--- src/rtl/bf_sequencer.sv ---
// bf_sequencer: opcode fetch/decode control and bracket-scan sequencing for the BF machine
module bf_sequencer #(
    parameter int OPW = 4,
    parameter int DW  = 8,
    parameter int AW  = 16,
    parameter int BCW = 8
) (
    input  logic           clock,
    input  logic           reset,
    input  logic           PMinputDone,
    input  logic [OPW-1:0] opcode,
    input  logic [AW-1:0]  pc,
    input  logic [DW-1:0]  Dout,
    input  logic [BCW-1:0] BCount,
    input  logic           in_valid,
    input  logic           out_ready,
    output logic           LdPC,
    output logic           PCDecInc,
    output logic           DPEnable,
    output logic           DPDecInc,
    output logic           DEnable,
    output logic           DDecInc,
    output logic           DInChoose,
    output logic           LdOut,
    output logic           BCountEnable,
    output logic           BCountDecInc,
    output logic           ResetBCount,
    output logic           in_ready,
    output logic           out_valid,
    output logic           halted,
    output logic           error
);
    localparam logic [OPW-1:0] opEnd   = OPW'(0);
    localparam logic [OPW-1:0] opRight = OPW'(1);
    localparam logic [OPW-1:0] opLeft  = OPW'(2);
    localparam logic [OPW-1:0] opInc   = OPW'(3);
    localparam logic [OPW-1:0] opDec   = OPW'(4);
    localparam logic [OPW-1:0] opOut   = OPW'(5);
    localparam logic [OPW-1:0] opIn    = OPW'(6);
    localparam logic [OPW-1:0] opOpen  = OPW'(7);
    localparam logic [OPW-1:0] opClose = OPW'(8);

    typedef enum logic [3:0] {
        IDLE, FETCH, DECODE, ADVANCE, OUT_WAIT, IN_WAIT,
        SCAN_F_FETCH, SCAN_F_CHECK, SCAN_B_FETCH, SCAN_B_CHECK, HALT
    } stateT;

    stateT state, nextState;
    logic  errFlag, setErr;
    logic  ldPc, pcInc, dpEn, dpInc, dEn, dInc, dIn, ldOut, bcEn, bcInc, bcRst, inRdy, outVld;

    // state register and sticky bracket-fault flag
    always_ff @(posedge clock or posedge reset) begin
        if (reset) begin
            state   <= IDLE;
            errFlag <= 1'b0;
        end else begin
            state   <= nextState;
            errFlag <= errFlag | setErr;
        end
    end

    // next-state and strobe decode
    always_comb begin
        nextState = state;
        setErr    = 1'b0;
        ldPc      = 1'b0;
        pcInc     = 1'b0;
        dpEn      = 1'b0;
        dpInc     = 1'b0;
        dEn       = 1'b0;
        dInc      = 1'b0;
        dIn       = 1'b0;
        ldOut     = 1'b0;
        bcEn      = 1'b0;
        bcInc     = 1'b0;
        bcRst     = 1'b0;
        inRdy     = 1'b0;
        outVld    = 1'b0;
        case (state)
            IDLE: begin
                bcRst     = 1'b1;
                nextState = PMinputDone ? FETCH : IDLE;
            end
            FETCH: nextState = DECODE;
            DECODE: begin
                case (opcode)
                    opRight, opLeft: begin
                        dpEn      = 1'b1;
                        dpInc     = opcode == opRight;
                        nextState = ADVANCE;
                    end
                    opInc, opDec: begin
                        dEn       = 1'b1;
                        dInc      = opcode == opInc;
                        nextState = ADVANCE;
                    end
                    opOut: begin
                        ldOut     = 1'b1;
                        nextState = OUT_WAIT;
                    end
                    opIn: nextState = IN_WAIT;
                    opOpen: begin
                        bcRst     = Dout == '0;
                        ldPc      = Dout == '0;
                        pcInc     = Dout == '0;
                        nextState = Dout == '0 ? SCAN_F_FETCH : ADVANCE;
                    end
                    opClose: begin
                        bcRst     = Dout != '0;
                        ldPc      = Dout != '0;
                        nextState = Dout != '0 ? SCAN_B_FETCH : ADVANCE;
                    end
                    opEnd:   nextState = HALT;
                    default: nextState = ADVANCE;
                endcase
            end
            ADVANCE: begin
                ldPc      = 1'b1;
                pcInc     = 1'b1;
                nextState = FETCH;
            end
            OUT_WAIT: begin
                outVld    = 1'b1;
                nextState = out_ready ? ADVANCE : OUT_WAIT;
            end
            IN_WAIT: begin
                inRdy     = 1'b1;
                dEn       = in_valid;
                dIn       = in_valid;
                nextState = in_valid ? ADVANCE : IN_WAIT;
            end
            SCAN_F_FETCH: nextState = SCAN_F_CHECK;
            SCAN_F_CHECK: begin
                if (opcode == opClose && BCount == '0) begin
                    nextState = ADVANCE;
                end else if (opcode == opEnd || pc == '1 || (opcode == opOpen && BCount == '1)) begin
                    setErr    = 1'b1;
                    nextState = HALT;
                end else begin
                    bcEn      = opcode == opOpen || opcode == opClose;
                    bcInc     = opcode == opOpen;
                    ldPc      = 1'b1;
                    pcInc     = 1'b1;
                    nextState = SCAN_F_FETCH;
                end
            end
            SCAN_B_FETCH: nextState = SCAN_B_CHECK;
            SCAN_B_CHECK: begin
                if (opcode == opOpen && BCount == '0) begin
                    nextState = ADVANCE;
                end else if (pc == '0 || (opcode == opClose && BCount == '1)) begin
                    setErr    = 1'b1;
                    nextState = HALT;
                end else begin
                    bcEn      = opcode == opOpen || opcode == opClose;
                    bcInc     = opcode == opClose;
                    ldPc      = 1'b1;
                    nextState = SCAN_B_FETCH;
                end
            end
            HALT:    nextState = HALT;
            default: nextState = IDLE;
        endcase
    end

    // reset forces every output low, including the IDLE bracket-counter clear
    assign {LdPC, PCDecInc, DPEnable, DPDecInc, DEnable, DDecInc, DInChoose, LdOut,
            BCountEnable, BCountDecInc, ResetBCount, in_ready, out_valid, halted, error} =
        reset ? '0 : {ldPc, pcInc, dpEn, dpInc, dEn, dInc, dIn, ldOut,
                      bcEn, bcInc, bcRst, inRdy, outVld, state == HALT, errFlag};
endmodule

--- config.mk ---
export PLATFORM = ihp-sg13g2
export DESIGN_NAME = bf_sequencer
export DESIGN_NICKNAME = d
export VERILOG_FILES = /design/src/rtl/bf_sequencer.sv
export SDC_FILE = /design/constraint.sdc
export NUM_CORES = 1
export LEC_CHECK = 0
export ABC_AREA = 1
export BUFFER_PORTS_ARGS = -buffer_cell sg13g2_buf_2
export CAP_MARGIN = 40
export CORE_AREA = 18 18 81 84
export DETAILED_ROUTE_END_ITERATION = 8
export DIE_AREA = 0 0 99 102
export PLACE_DENSITY = 0.72
export SLEW_MARGIN = 20
export SYNTH_ARGS = -nofsm -noshare
export SYNTH_HDL_FRONTEND = slang
export SYNTH_SLANG_ARGS = --single-unit
export TNS_END_PERCENT = 50
--- constraint.sdc ---
create_clock -name clock -period 1.2 [get_ports clock]
set_input_delay 0.12 -clock clock [delete_from_list [all_inputs] [get_ports clock]]
set_output_delay 0.12 -clock clock [all_outputs]
set_load 0.02 [all_outputs]
==> out/qor.csv, run 1 <==
stage;metric;value;unit
die;die_area;10100;µm²
power_and_ir_drop;p_leak;105;nW
global_routing;grt_pass1_vias;1283;
sta;min_period;1230;ps
sta;worstMarginPinSlew;251;ps
logic_synthesis;synth_cell_types;23;
route;via_per_inst;4.91;
worst_setup_path;path_class;register to output port;
sta;min_period_over_period;103;%
route;routedWlPerCell;18.1;µm
final_layout;instances_no_fill;257;
die;initial_utilization;40.6;%
sta;drv_fanout;0;
sta;fmax;813;MHz
run;maxCapViolCount;0;
clock_network;cts.htree.levels;1;
die;dieHeight;102;µm
clock_network;clkTransAtPathRegs;40;ps
route;ant_nets;0;
route;route.detailed.drc;0;
power_and_ir_drop;ir_drop;0.00622;V
final_layout;fin_nets;299;
sta;hold_viol_final;0;
final_layout;area.growth.synth_to_final;52.1;%
route;route.vias.total;1263;
sta;max_slew_margin;90.0;%
worst_setup_path;cp.required;1080;ps
clock_network;clockBufferDepth;2;
placement;dpl_worst_slack;0.382;ps
power_and_ir_drop;power.density;455;nW/µm²
die;core_area;4010;µm²
worst_setup_path;path_max_fanout;4;
placement;placed_cell_area;2220;µm²
clock_network;cts_tree;done;
worst_setup_path;arrival;1110;ps
placement;hpwl;3.85;mm
global_routing;grt_antenna_before_repair;0;
logic_synthesis;ys_ff_latch;5;
min_path;hold_path_class;input pin to register;
final_layout;n_antenna_cell;0;
worst_setup_path;end_kind;output port;
status;status;finished with violations;
clock_network;root_buffer;buf_2;
final_layout;utilization;61.7;%
sta;fin_ws;-30.7;ps
worst_setup_path;start_kind;register;
sta;finalSetupViolations;5;
logic_synthesis;synth-seq-area-share;15.1;%
logic_synthesis;synth-main-ff-cell;dfrbpq_1;
route;routed_wl;4.64;mm
sta;clock_skew;2.40;ps
global_routing;grt_pass1_wl;7.26;mm
global_routing;overflow;0;
sta;slew_viol_final;0;
logic_synthesis;syn_avg_cell_area;9.57;µm²
global_routing;grt_max_degree;8;
logic_synthesis;syn-num-nets;211;
die;taps;0;
die;boundaryPins;56;
logic_synthesis;synthCells;170;
placement;io_buffers;55;
route;drt-initial-drc-count;73;
die;die_w;99;µm
clock_network;cts.sinks;5;
clock_network;cts-buffers-inserted;3;
placement;dp.cells;238;
final_layout;drive_gt1_share;38.5;%
sta;rsz0062_at_grt;true;
logic_synthesis;yosys.area.top_type;nand2_1;
global_routing;grt_usage;6.30;%
final_layout;final_cell_area;2470;µm²
clock_network;clk_latency;140;ps
worst_setup_path;rrSetupSlack;120;ps
route;first_pass_iters;4;
power_and_ir_drop;total_power;0.00113;W
logic_synthesis;synthTopCellsByArea;nand2_1, nor2_1, dfrbpq_1, nand3_1, nor3_1;
clock_network;cts_hold_buf;0;
die;rows;17;
logic_synthesis;syn-cell-area;1630;µm²
logic_synthesis;synth.top_cell.area_share;20.5;%
placement;gp_congestion;0.555;
logic_synthesis;yosysWarnings;1;
status;failed_checks;negative setup slack;
==> cell usage in the layout (no fill, tap or decap), drive strengths merged <==
master,instances
dfrbpq,5
nand2b,5
nand4,4
nor4,1
nand3,15
and2,1
o21ai,3
nand2,48
nand3b,2
buf,86
inv,20
a21oi,4
nor2b,4
xnor2,1
nor2,46
nor3,12
==> cell families after synthesis <==
group	after synthesis	synth area share, %
simple gates	138	70.7
buf+inv	19	9.14
flops	5	15.1
xor+xnor	1	0.892
compound gates	7	4.24
==> where the power goes <==
part	switching [W]	total (W)	internal [W]
Sequential	0.0000537	0.000372	0.000318
Combinational	0.000354	0.000659	0.000305
Clock	0.0000429	0.0000945	0.0000515
==> cell usage after synthesis, types with 3 or more instances <==
master	n
nand2_1	46
nor2_1	41
nand3_1	15
inv_1	12
nor3_1	9
dfrbpq_1	5
nor2_2	5
nand2b_1	4
nand4_1	4
nor2b_1	4
a21oi_1	3
inv_4	3
nor3_2	3
o21ai_1	3
==> worst max-delay path: stages, from the launching register on <==
cell,delay (ps)
dfrbpq_2,220
inv_8,30
nand2_2,60
nor3_2,120
buf_2,110
nand2_2,60
nor3_2,110
inv_2,60
nor3_2,70
buf_2,110
==> layout make-up <==
type                    count  area [µm²]
clock buffers               3        27.2
clock inverters             1        5.44
fillers                   261        1530
inverters                  19         151
multi-input cells         146        1300
flip-flops and latches      5         252
repair buffers             83         738
==> registers in the layout, indices dropped and copies added (netlist names) <==
signal,cells
errFlag,1
state,4
==> per-layer routing <==
metal   track usage (%)  vias up  wire length [µm]  part of all wire (%)
Metal2             16.4      524              2750                    59
Metal5                0        -                 0                     0
Metal1                -      723                 -                     -
Metal4                0        0                63                   1.4
Metal3             9.51       16              1830                    39
==> stage by stage <==
stage / setup TNS, ps / hold slack (ps)
after floorplan: 0 / 275
after global routing: -897 / 279
after CTS: -10.1 / 259
after global placement: 0 / 293
final: -107 / 269
after detailed placement: 0 / 296
==> worst paths after layout <==
path,to,from,cells after the start
min in group asynchronous,state[3],reset,3
min,state[2],in_valid,4
max,DPDecInc,state[3],9
min reg2reg,errFlag,errFlag,2
max reg2reg,state[2],state[2],10
max in group asynchronous,state[1],reset,3
==> repair_timing <==
item	CTS	global route
pin swaps	4	6
setup buffers	12	6
gates resized for setup	10	13
setup endpoints to repair	8	11
Note: power is estimated with default switching activity, not from simulation.
==> inputs of run 2 (changes only) <==
--- a/config.mk
+++ b/config.mk
@@ -12,6 +12,7 @@
 export DETAILED_ROUTE_END_ITERATION = 8
 export DIE_AREA = 0 0 99 102
 export PLACE_DENSITY = 0.72
+export RECOVER_POWER = 25
 export SLEW_MARGIN = 20
 export SYNTH_ARGS = -nofsm -noshare
 export SYNTH_HDL_FRONTEND = slang
==> out/qor.csv, run 2 (synthesized netlist as in run 1, its figures left out) <==
stage;metric;value;unit;change
status;status;finished with violations;;
status;failed_checks;negative setup slack;;
global_routing;grt_usage;6.30;%;unchanged
run;maxCapViolCount;0;;unchanged
power_and_ir_drop;p_leak;105;nW;+0.31%
sta;rsz0062_at_grt;true;;
die;boundaryPins;56;;unchanged
final_layout;largest_reg_flops;4;;unchanged
route;ant_nets;0;;unchanged
global_routing;grt_util_metal2;16.4;%;unchanged
worst_setup_path;rrSetupSlack;120;ps;about the same
clock_network;clkTransAtPathRegs;40;ps;about the same
placement;gp_congestion;0.555;;unchanged
die;taps;0;;unchanged
final_layout;reg_top3;state x4, errFlag x1;;
min_path;hold_path_class;input pin to register;;
final_layout;drive_gt1_share;38.1;%;-0.39 points
worst_setup_path;reg2reg_depth;10;;unchanged
sta;max_slew_margin;90.0;%;unchanged
sta;worst_hold_slack;269;ps;-0.108 ps
power_and_ir_drop;p_int;0.000674;W;about the same
clock_network;cts_hold_buf;0;;unchanged
sta;fin_ws;-30.9;ps;-0.217 ps
power_and_ir_drop;ir_drop;0.00623;V;+0.26%
clock_network;cts_tree;done;;
power_and_ir_drop;switchingPower;0.000451;W;about the same
global_routing;overflow;0;;unchanged
sta;hold_viol_final;0;;unchanged
power_and_ir_drop;clkPwrFrac;8.4;%;about the same
min_path;min_to;state[2];;
final_layout;final_cell_area;2470;µm²;about the same
die;rows;17;;unchanged
clock_network;root_buffer;buf_2;;
die;core_area;4010;µm²;unchanged
final_layout;top_register;state;;
power_and_ir_drop;p_seq_share;33.0;%;about the same
placement;hpwl;3.85;mm;unchanged
clock_network;cts.htree.levels;1;;unchanged
global_routing;grt_pass1_wl;7.26;mm;unchanged
die;dieHeight;102;µm;unchanged
placement;io_buffers;55;;unchanged
final_layout;layout_common_cells;buf_2, nand2_1, nor2_1;;
worst_setup_path;rr_endpoint;state[2];;
global_routing;grt_antenna_before_repair;0;;unchanged
placement;placed_cell_area;2220;µm²;unchanged
power_and_ir_drop;p_sw_share;40.1;%;about the same
route;route.detailed.drc;0;;unchanged
route;routed_wl;4.64;mm;about the same
sta;fmax;812;MHz;about the same
sta;clock_skew;2.40;ps;unchanged
sta;worstMarginPinSlew;251;ps;unchanged
global_routing;grt_max_degree;8;;unchanged
sta;slew_viol_final;0;;unchanged
clock_network;cts-buffers-inserted;3;;unchanged
sta;min_period_over_period;103;%;about the same
global_routing;grt_pass1_vias;1283;;unchanged
sta;min_period;1230;ps;+0.217 ps
route;first_pass_iters;4;;unchanged
final_layout;fin_nets;299;;unchanged
clock_network;clockBufferDepth;2;;unchanged
worst_setup_path;end_kind;output port;;
route;route.vias.total;1265;;+0.16%
global_routing;use_metal3;9.51;%;unchanged
power_and_ir_drop;p_comb_share;58.6;%;about the same
sta;finalSetupViolations;5;;unchanged
die;die_w;99;µm;unchanged
worst_setup_path;cp.required;1080;ps;about the same
sta;drv_fanout;0;;unchanged
final_layout;area.growth.synth_to_final;52.0;%;about the same
worst_setup_path;path_max_fanout;4;;unchanged
worst_setup_path;r2r_start;state[2];;
worst_setup_path;arrival;1110;ps;about the same
route;via_per_inst;4.92;;+0.16%
final_layout;n_antenna_cell;0;;unchanged
global_routing;top_usage_layer;Metal2;;
die;die_area;10100;µm²;unchanged
worst_setup_path;path_class;register to output port;;
clock_network;cts.sinks;5;;unchanged
power_and_ir_drop;power.density;455;nW/µm²;about the same
route;drt-initial-drc-count;89;;+22%
die;initial_utilization;40.6;%;unchanged
min_path;min_from;in_valid;;
final_layout;layout_commonest_cell;buf_2;;
min_path;holdPathStages;4;;unchanged
clock_network;clk_latency;140;ps;about the same
global_routing;metal4_usage;0;%;unchanged
worst_setup_path;start_kind;register;;
route;routedWlPerCell;18.1;µm;about the same
-- run 2: stage by stage --
step	setup TNS, ps	total power [W]	setup slack (ps)	cells	utilization (%)
4_1_cts	-10.1	0.00106	-10.1	254	59.1
3_5_place_dp	0	0.000904	0.382	238	55.4
2_1_floorplan	0	0.000700	146	170	-
5_1_grt	-913	0.00121	-133	257	61.7
6_report	-108	0.00113	-30.9	257	61.7
3_3_place_gp	0	0.000901	6.18	238	55.4
-- run 2: layout make-up --
| type | instances | area [µm²] |
|---|---|---|
| fill | 260 | 1540 |
| multi-input combinational | 146 | 1300 |
| timing repair buffer | 83 | 737 |
| sequential | 5 | 252 |
| inverter | 19 | 151 |
| clock buffer | 3 | 27.2 |
| clock inverter | 1 | 5.44 |
-- run 2: critical path, stage by stage (launching register included) --
cell and delay, ps:
dfrbpq_2 220, inv_8 30, nand2_2 60, nor3_2 120
buf_2 110, nand2_2 60, nor3_2 110, inv_2 60
nor3_2 70, buf_2 110
-- run 2: timing repair --
item / 4_1_cts / 5_1_grt
resized for setup: 10 / 13
setup buffers: 12 / 6
cloned: 0 / 0
setup endpoints to repair: 8 / 11
pin swaps: 4 / 6
-- run 2: power groups by stage --
stage	Sequential (W)	Combinational, W	Clock, W
after floorplan	0.000360	0.000340	0
after detailed placement	0.000365	0.000539	0
after global routing	0.000377	0.000729	0.000105
after global placement	0.000360	0.000542	0
after CTS	0.000373	0.000584	0.0000978
final	0.000372	0.000659	0.0000945
-- run 2: metal layers --
layer | wire length [µm] | vias up | share of wire (%)
Metal4 | 71 | 0 | 1.5
Metal3 | 1830 | 18 | 39
Metal1 | - | 723 | -
Metal5 | 0 | - | 0
Metal2 | 2740 | 524 | 59
-- run 2: worst max-delay path by stage --
stage / from / to / depth (start not counted)
floorplan: state[3] / DPDecInc / 7
global placement: state[2] / BCountEnable / 9
detailed placement: state[2] / BCountEnable / 9
CTS: state[2] / BCountEnable / 9
global route: state[2] / PCDecInc / 9
finish: state[3] / DPDecInc / 9
==> inputs of run 3 (changes only) <==
--- a/config.mk
+++ b/config.mk
@@ -5,13 +5,12 @@
 export SDC_FILE = /design/constraint.sdc
 export NUM_CORES = 1
 export LEC_CHECK = 0
-export ABC_AREA = 1
-export BUFFER_PORTS_ARGS = -buffer_cell sg13g2_buf_2
+export BUFFER_PORTS_ARGS = -buffer_cell sg13g2_buf_1
 export CAP_MARGIN = 40
 export CORE_AREA = 18 18 81 84
 export DETAILED_ROUTE_END_ITERATION = 8
 export DIE_AREA = 0 0 99 102
-export PLACE_DENSITY = 0.72
+export PLACE_DENSITY = 0.74
 export RECOVER_POWER = 25
 export SLEW_MARGIN = 20
 export SYNTH_ARGS = -nofsm -noshare
==> out/qor.csv, run 3 <==
stage;metric;value;unit;change
sta;worst_hold_slack;301;ps;+32.1 ps
worst_setup_path;arrival;1090;ps;-20 ps
clock_network;clockBufferDepth;2;;unchanged
final_layout;seqCellArea;252;µm²;unchanged
worst_setup_path;slowest_delay;200;ps;-20 ps
global_routing;grt_util_metal2;18.9;%;+2.6 points
global_routing;grt_pass1_wl;7.92;mm;+9.0%
placement;io_buffers;55;;unchanged
power_and_ir_drop;switchingPower;0.000485;W;+7.4%
clock_network;root_buffer;buf_2;;
worst_setup_path;crit_buf_inv;1;;-3
clock_network;cts.htree.levels;1;;unchanged
global_routing;metal4_usage;0;%;unchanged
sta;setup-tns-final;-12.3;ps;+95.9 ps
placement;gp_congestion;0.588;;+5.9%
logic_synthesis;syn-cell-area;1690;µm²;+4.1%
sta;max_slew_margin;92.0;%;+2.0 points
logic_synthesis;yosysWarnings;1;;unchanged
clock_network;cts-buffers-inserted;3;;unchanged
power_and_ir_drop;p_seq_share;32.2;%;-0.8 points
route;routedWlPerCell;23.0;µm;+27%
final_layout;area.growth.synth_to_final;36.7;%;
clock_network;cts_hold_buf;0;;unchanged
logic_synthesis;synth_xor_area_share;0.857;%;-0.035 points
logic_synthesis;synth.top_cell.area_share;14.5;%;-6.1 points
power_and_ir_drop;clkPwrFrac;8.0;%;-0.4 points
power_and_ir_drop;power.density;511;nW/µm²;+12%
logic_synthesis;synth_cell_types;30;;+30%
sta;finalSetupViolations;3;;-2
final_layout;largest_reg_flops;4;;unchanged
worst_setup_path;path_max_fanout;4;;unchanged
logic_synthesis;synth.area.mux_share;1.07;%;+1.1 points
die;core_area;4010;µm²;unchanged
final_layout;layout_common_cells;buf_1, buf_2, nand4_1;;
worst_setup_path;start_kind;register;;
placement;dpl_worst_slack;15.9;ps;+15.5 ps
sta;fin_ws;-6.67;ps;+24.2 ps
sta;min_period;1210;ps;-24.2 ps
status;status;finished with violations;;
final_layout;fillers;253;;-2.7%
logic_synthesis;synthTopCellsByCount;nor2_1, nand2_1, nand4_1, nor4_1, o21ai_1;;
power_and_ir_drop;p_sw_share;40.9;%;+0.83 points
die;die_w;99;µm;unchanged
route;ant_nets;0;;unchanged
sta;hold_viol_final;0;;unchanged
global_routing;grt_usage;6.79;%;+0.49 points
run;maxCapViolCount;0;;unchanged
power_and_ir_drop;p_comb_share;59.8;%;+1.2 points
logic_synthesis;synth_compound_area_share;13.4;%;+9.1 points
route;via_per_inst;6.17;;+25%
worst_setup_path;cp.required;1080;ps;about the same
die;rows;17;;unchanged
placement;hpwl;4.41;mm;+14%
global_routing;overflow;0;;unchanged
final_layout;layout_commonest_cell;buf_1;;
global_routing;top_usage_layer;Metal2;;
route;route.detailed.drc;0;;unchanged
final_layout;n_antenna_cell;0;;unchanged
status;failed_checks;negative setup slack;;
worst_setup_path;end_kind;output port;;
sta;rsz0062_at_grt;true;;
worst_setup_path;reg2reg_depth;7;;-3
route;first_pass_iters;4;;unchanged
logic_synthesis;syn-num-nets;181;;-14%
logic_synthesis;synth_simple_gate_area_share;59.3;%;-11 points
sta;slew_viol_final;0;;unchanged
clock_network;clkTransAtPathRegs;40;ps;about the same
sta;clock_skew;3.96;ps;+1.56 ps
die;initial_utilization;42.3;%;+1.7 points
logic_synthesis;yosys.area.top_type;dfrbpq_1;;
die;dieHeight;102;µm;unchanged
final_layout;drive_gt1_share;18.5;%;-20 points
clock_network;cts.sinks;5;;unchanged
sta;drv_fanout;0;;unchanged
logic_synthesis;synth_comb_area_leader;simple AND/OR/NAND/NOR gates;;
die;die_area;10100;µm²;unchanged
clock_network;cts_tree;done;;
sta;fmax;829;MHz;+2.0%
sta;min_period_over_period;101;%;-2.0 points
final_layout;multi_input_area;1330;µm²;+2.4%
min_path;hold_path_class;input pin to register;;
route;route.vias.total;1369;;+8.2%
final_layout;reg_top3;state x4, errFlag x1;;
logic_synthesis;synth-main-ff-cell;dfrbpq_1;;
die;boundaryPins;56;;unchanged
worst_setup_path;cp_num_cells;5;;-4
final_layout;fin_nets;264;;-12%
logic_synthesis;yosysMostFrequentCell;nor2_1;;
final_layout;top_register;state;;
logic_synthesis;syn_avg_cell_area;12.1;µm²;+26%
logic_synthesis;synthCells;140;;-18%
logic_synthesis;synth-seq-area-share;14.5;%;-0.59 points
sta;worstMarginPinSlew;201;ps;-49.8 ps
global_routing;grt_max_degree;9;;+1
min_path;holdPathStages;4;;unchanged
worst_setup_path;crit_slowest_cell;dfrbpq_2;;
global_routing;grt_pass1_vias;1327;;+3.4%
worst_setup_path;path_cells;nand2b_2 > or3_1 > or4_1 > a221oi_1 > buf_2;;
power_and_ir_drop;ir_drop;0.00416;V;-33%
clock_network;clk_latency;140;ps;about the same
final_layout;utilization;57.8;%;-3.9 points
die;taps;0;;unchanged
route;drt-initial-drc-count;90;;+1.1%
power_and_ir_drop;p_int;0.000700;W;+3.8%
global_routing;use_metal3;9.22;%;-0.30 points
route;routed_wl;5.10;mm;+9.9%
power_and_ir_drop;p_leak;113;nW;+7.7%
logic_synthesis;ys_ff_latch;5;;unchanged
logic_synthesis;synthTopCellsByArea;dfrbpq_1, buf_8, nand4_1, nor4_1, nor2_1;;
worst_setup_path;path_class;register to output port;;
global_routing;grt_antenna_before_repair;0;;unchanged
worst_setup_path;critical_path.top_delay_family;simple AND/OR/NAND/NOR gates;;
[run 3: changes by cell type after synthesis, moves of 6 or more]
| cell | before | now |
|---|---|---|
| nand4_1 | 4 | 12 |
| nor2_1 | 41 | 13 |
| nand3_1 | 15 | 6 |
| inv_1 | 12 | 4 |
| o21ai_1 | 3 | 10 |
| nand2_1 | 46 | 12 |
| nor4_1 | 1 | 11 |
| buf_8 | 0 | 6 |
[run 3: final cells by class]
class / instances / area share, %
clock inverter: 1 / 0.235
sequential: 5 / 10.9
timing repair buffer: 86 / 29.3
multi-input combinational: 123 / 57.5
inverter: 4 / 0.940
clock buffer: 3 / 1.17
[run 3: cell families after synthesis]
| group | after synthesis |
|---|---|
| AO/OA/AOI/OAI | 23 |
| XOR/XNOR | 1 |
| buffers and inverters | 12 |
| flip-flops | 5 |
| multiplexers | 1 |
| AND/OR/NAND/NOR | 98 |
[run 3: metal layers]
layer | vias to the layer above | routed length (µm)
Metal5 | - | 0
Metal4 | 0 | 266
Metal3 | 53 | 1920
Metal2 | 616 | 2920
Metal1 | 700 | -
[run 3: worst paths after layout]
kind	startpoint	to	slack [ps]
max reg2reg	state[3]	state[2]	230
min in group asynchronous	reset	state[3]	580
min	in_valid	state[2]	300
max in group asynchronous	reset	state[1]	590
max	state[3]	BCountEnable	-7
min reg2reg	errFlag	errFlag	300
[run 3: stage by stage]
step / power (W) / std cells / area, µm²
4_1_cts: 0.00108 / 214 / 2140
3_3_place_gp: 0.000954 / 210 / 2100
6_report: 0.00118 / 222 / 2320
2_1_floorplan: 0.000852 / 140 / 1690
5_1_grt: 0.00127 / 222 / 2320
3_5_place_dp: 0.000974 / 210 / 2100
[run 3: power groups by stage]
| stage | sequential, W | clock, W | combinational, W |
|---|---|---|---|
| after floorplan | 0.000358 | 0 | 0.000494 |
| after global placement | 0.000372 | 0 | 0.000582 |
| final | 0.000382 | 0.0000944 | 0.000709 |
| after detailed placement | 0.000374 | 0 | 0.000600 |
| after CTS | 0.000375 | 0.0000952 | 0.000612 |
| after global routing | 0.000389 | 0.000104 | 0.000776 |
[run 3: worst min-delay path: stages]
cell	delay (ps)
buf_1	70
o21ai_1	60
nand3_1	60
nand3_1	80
[run 3: repair_timing]
action | CTS | global route
gates resized for setup | 5 | 25
pin swaps | 0 | 4
setup endpoints to repair | 6 | 9
setup buffers | 0 | 8
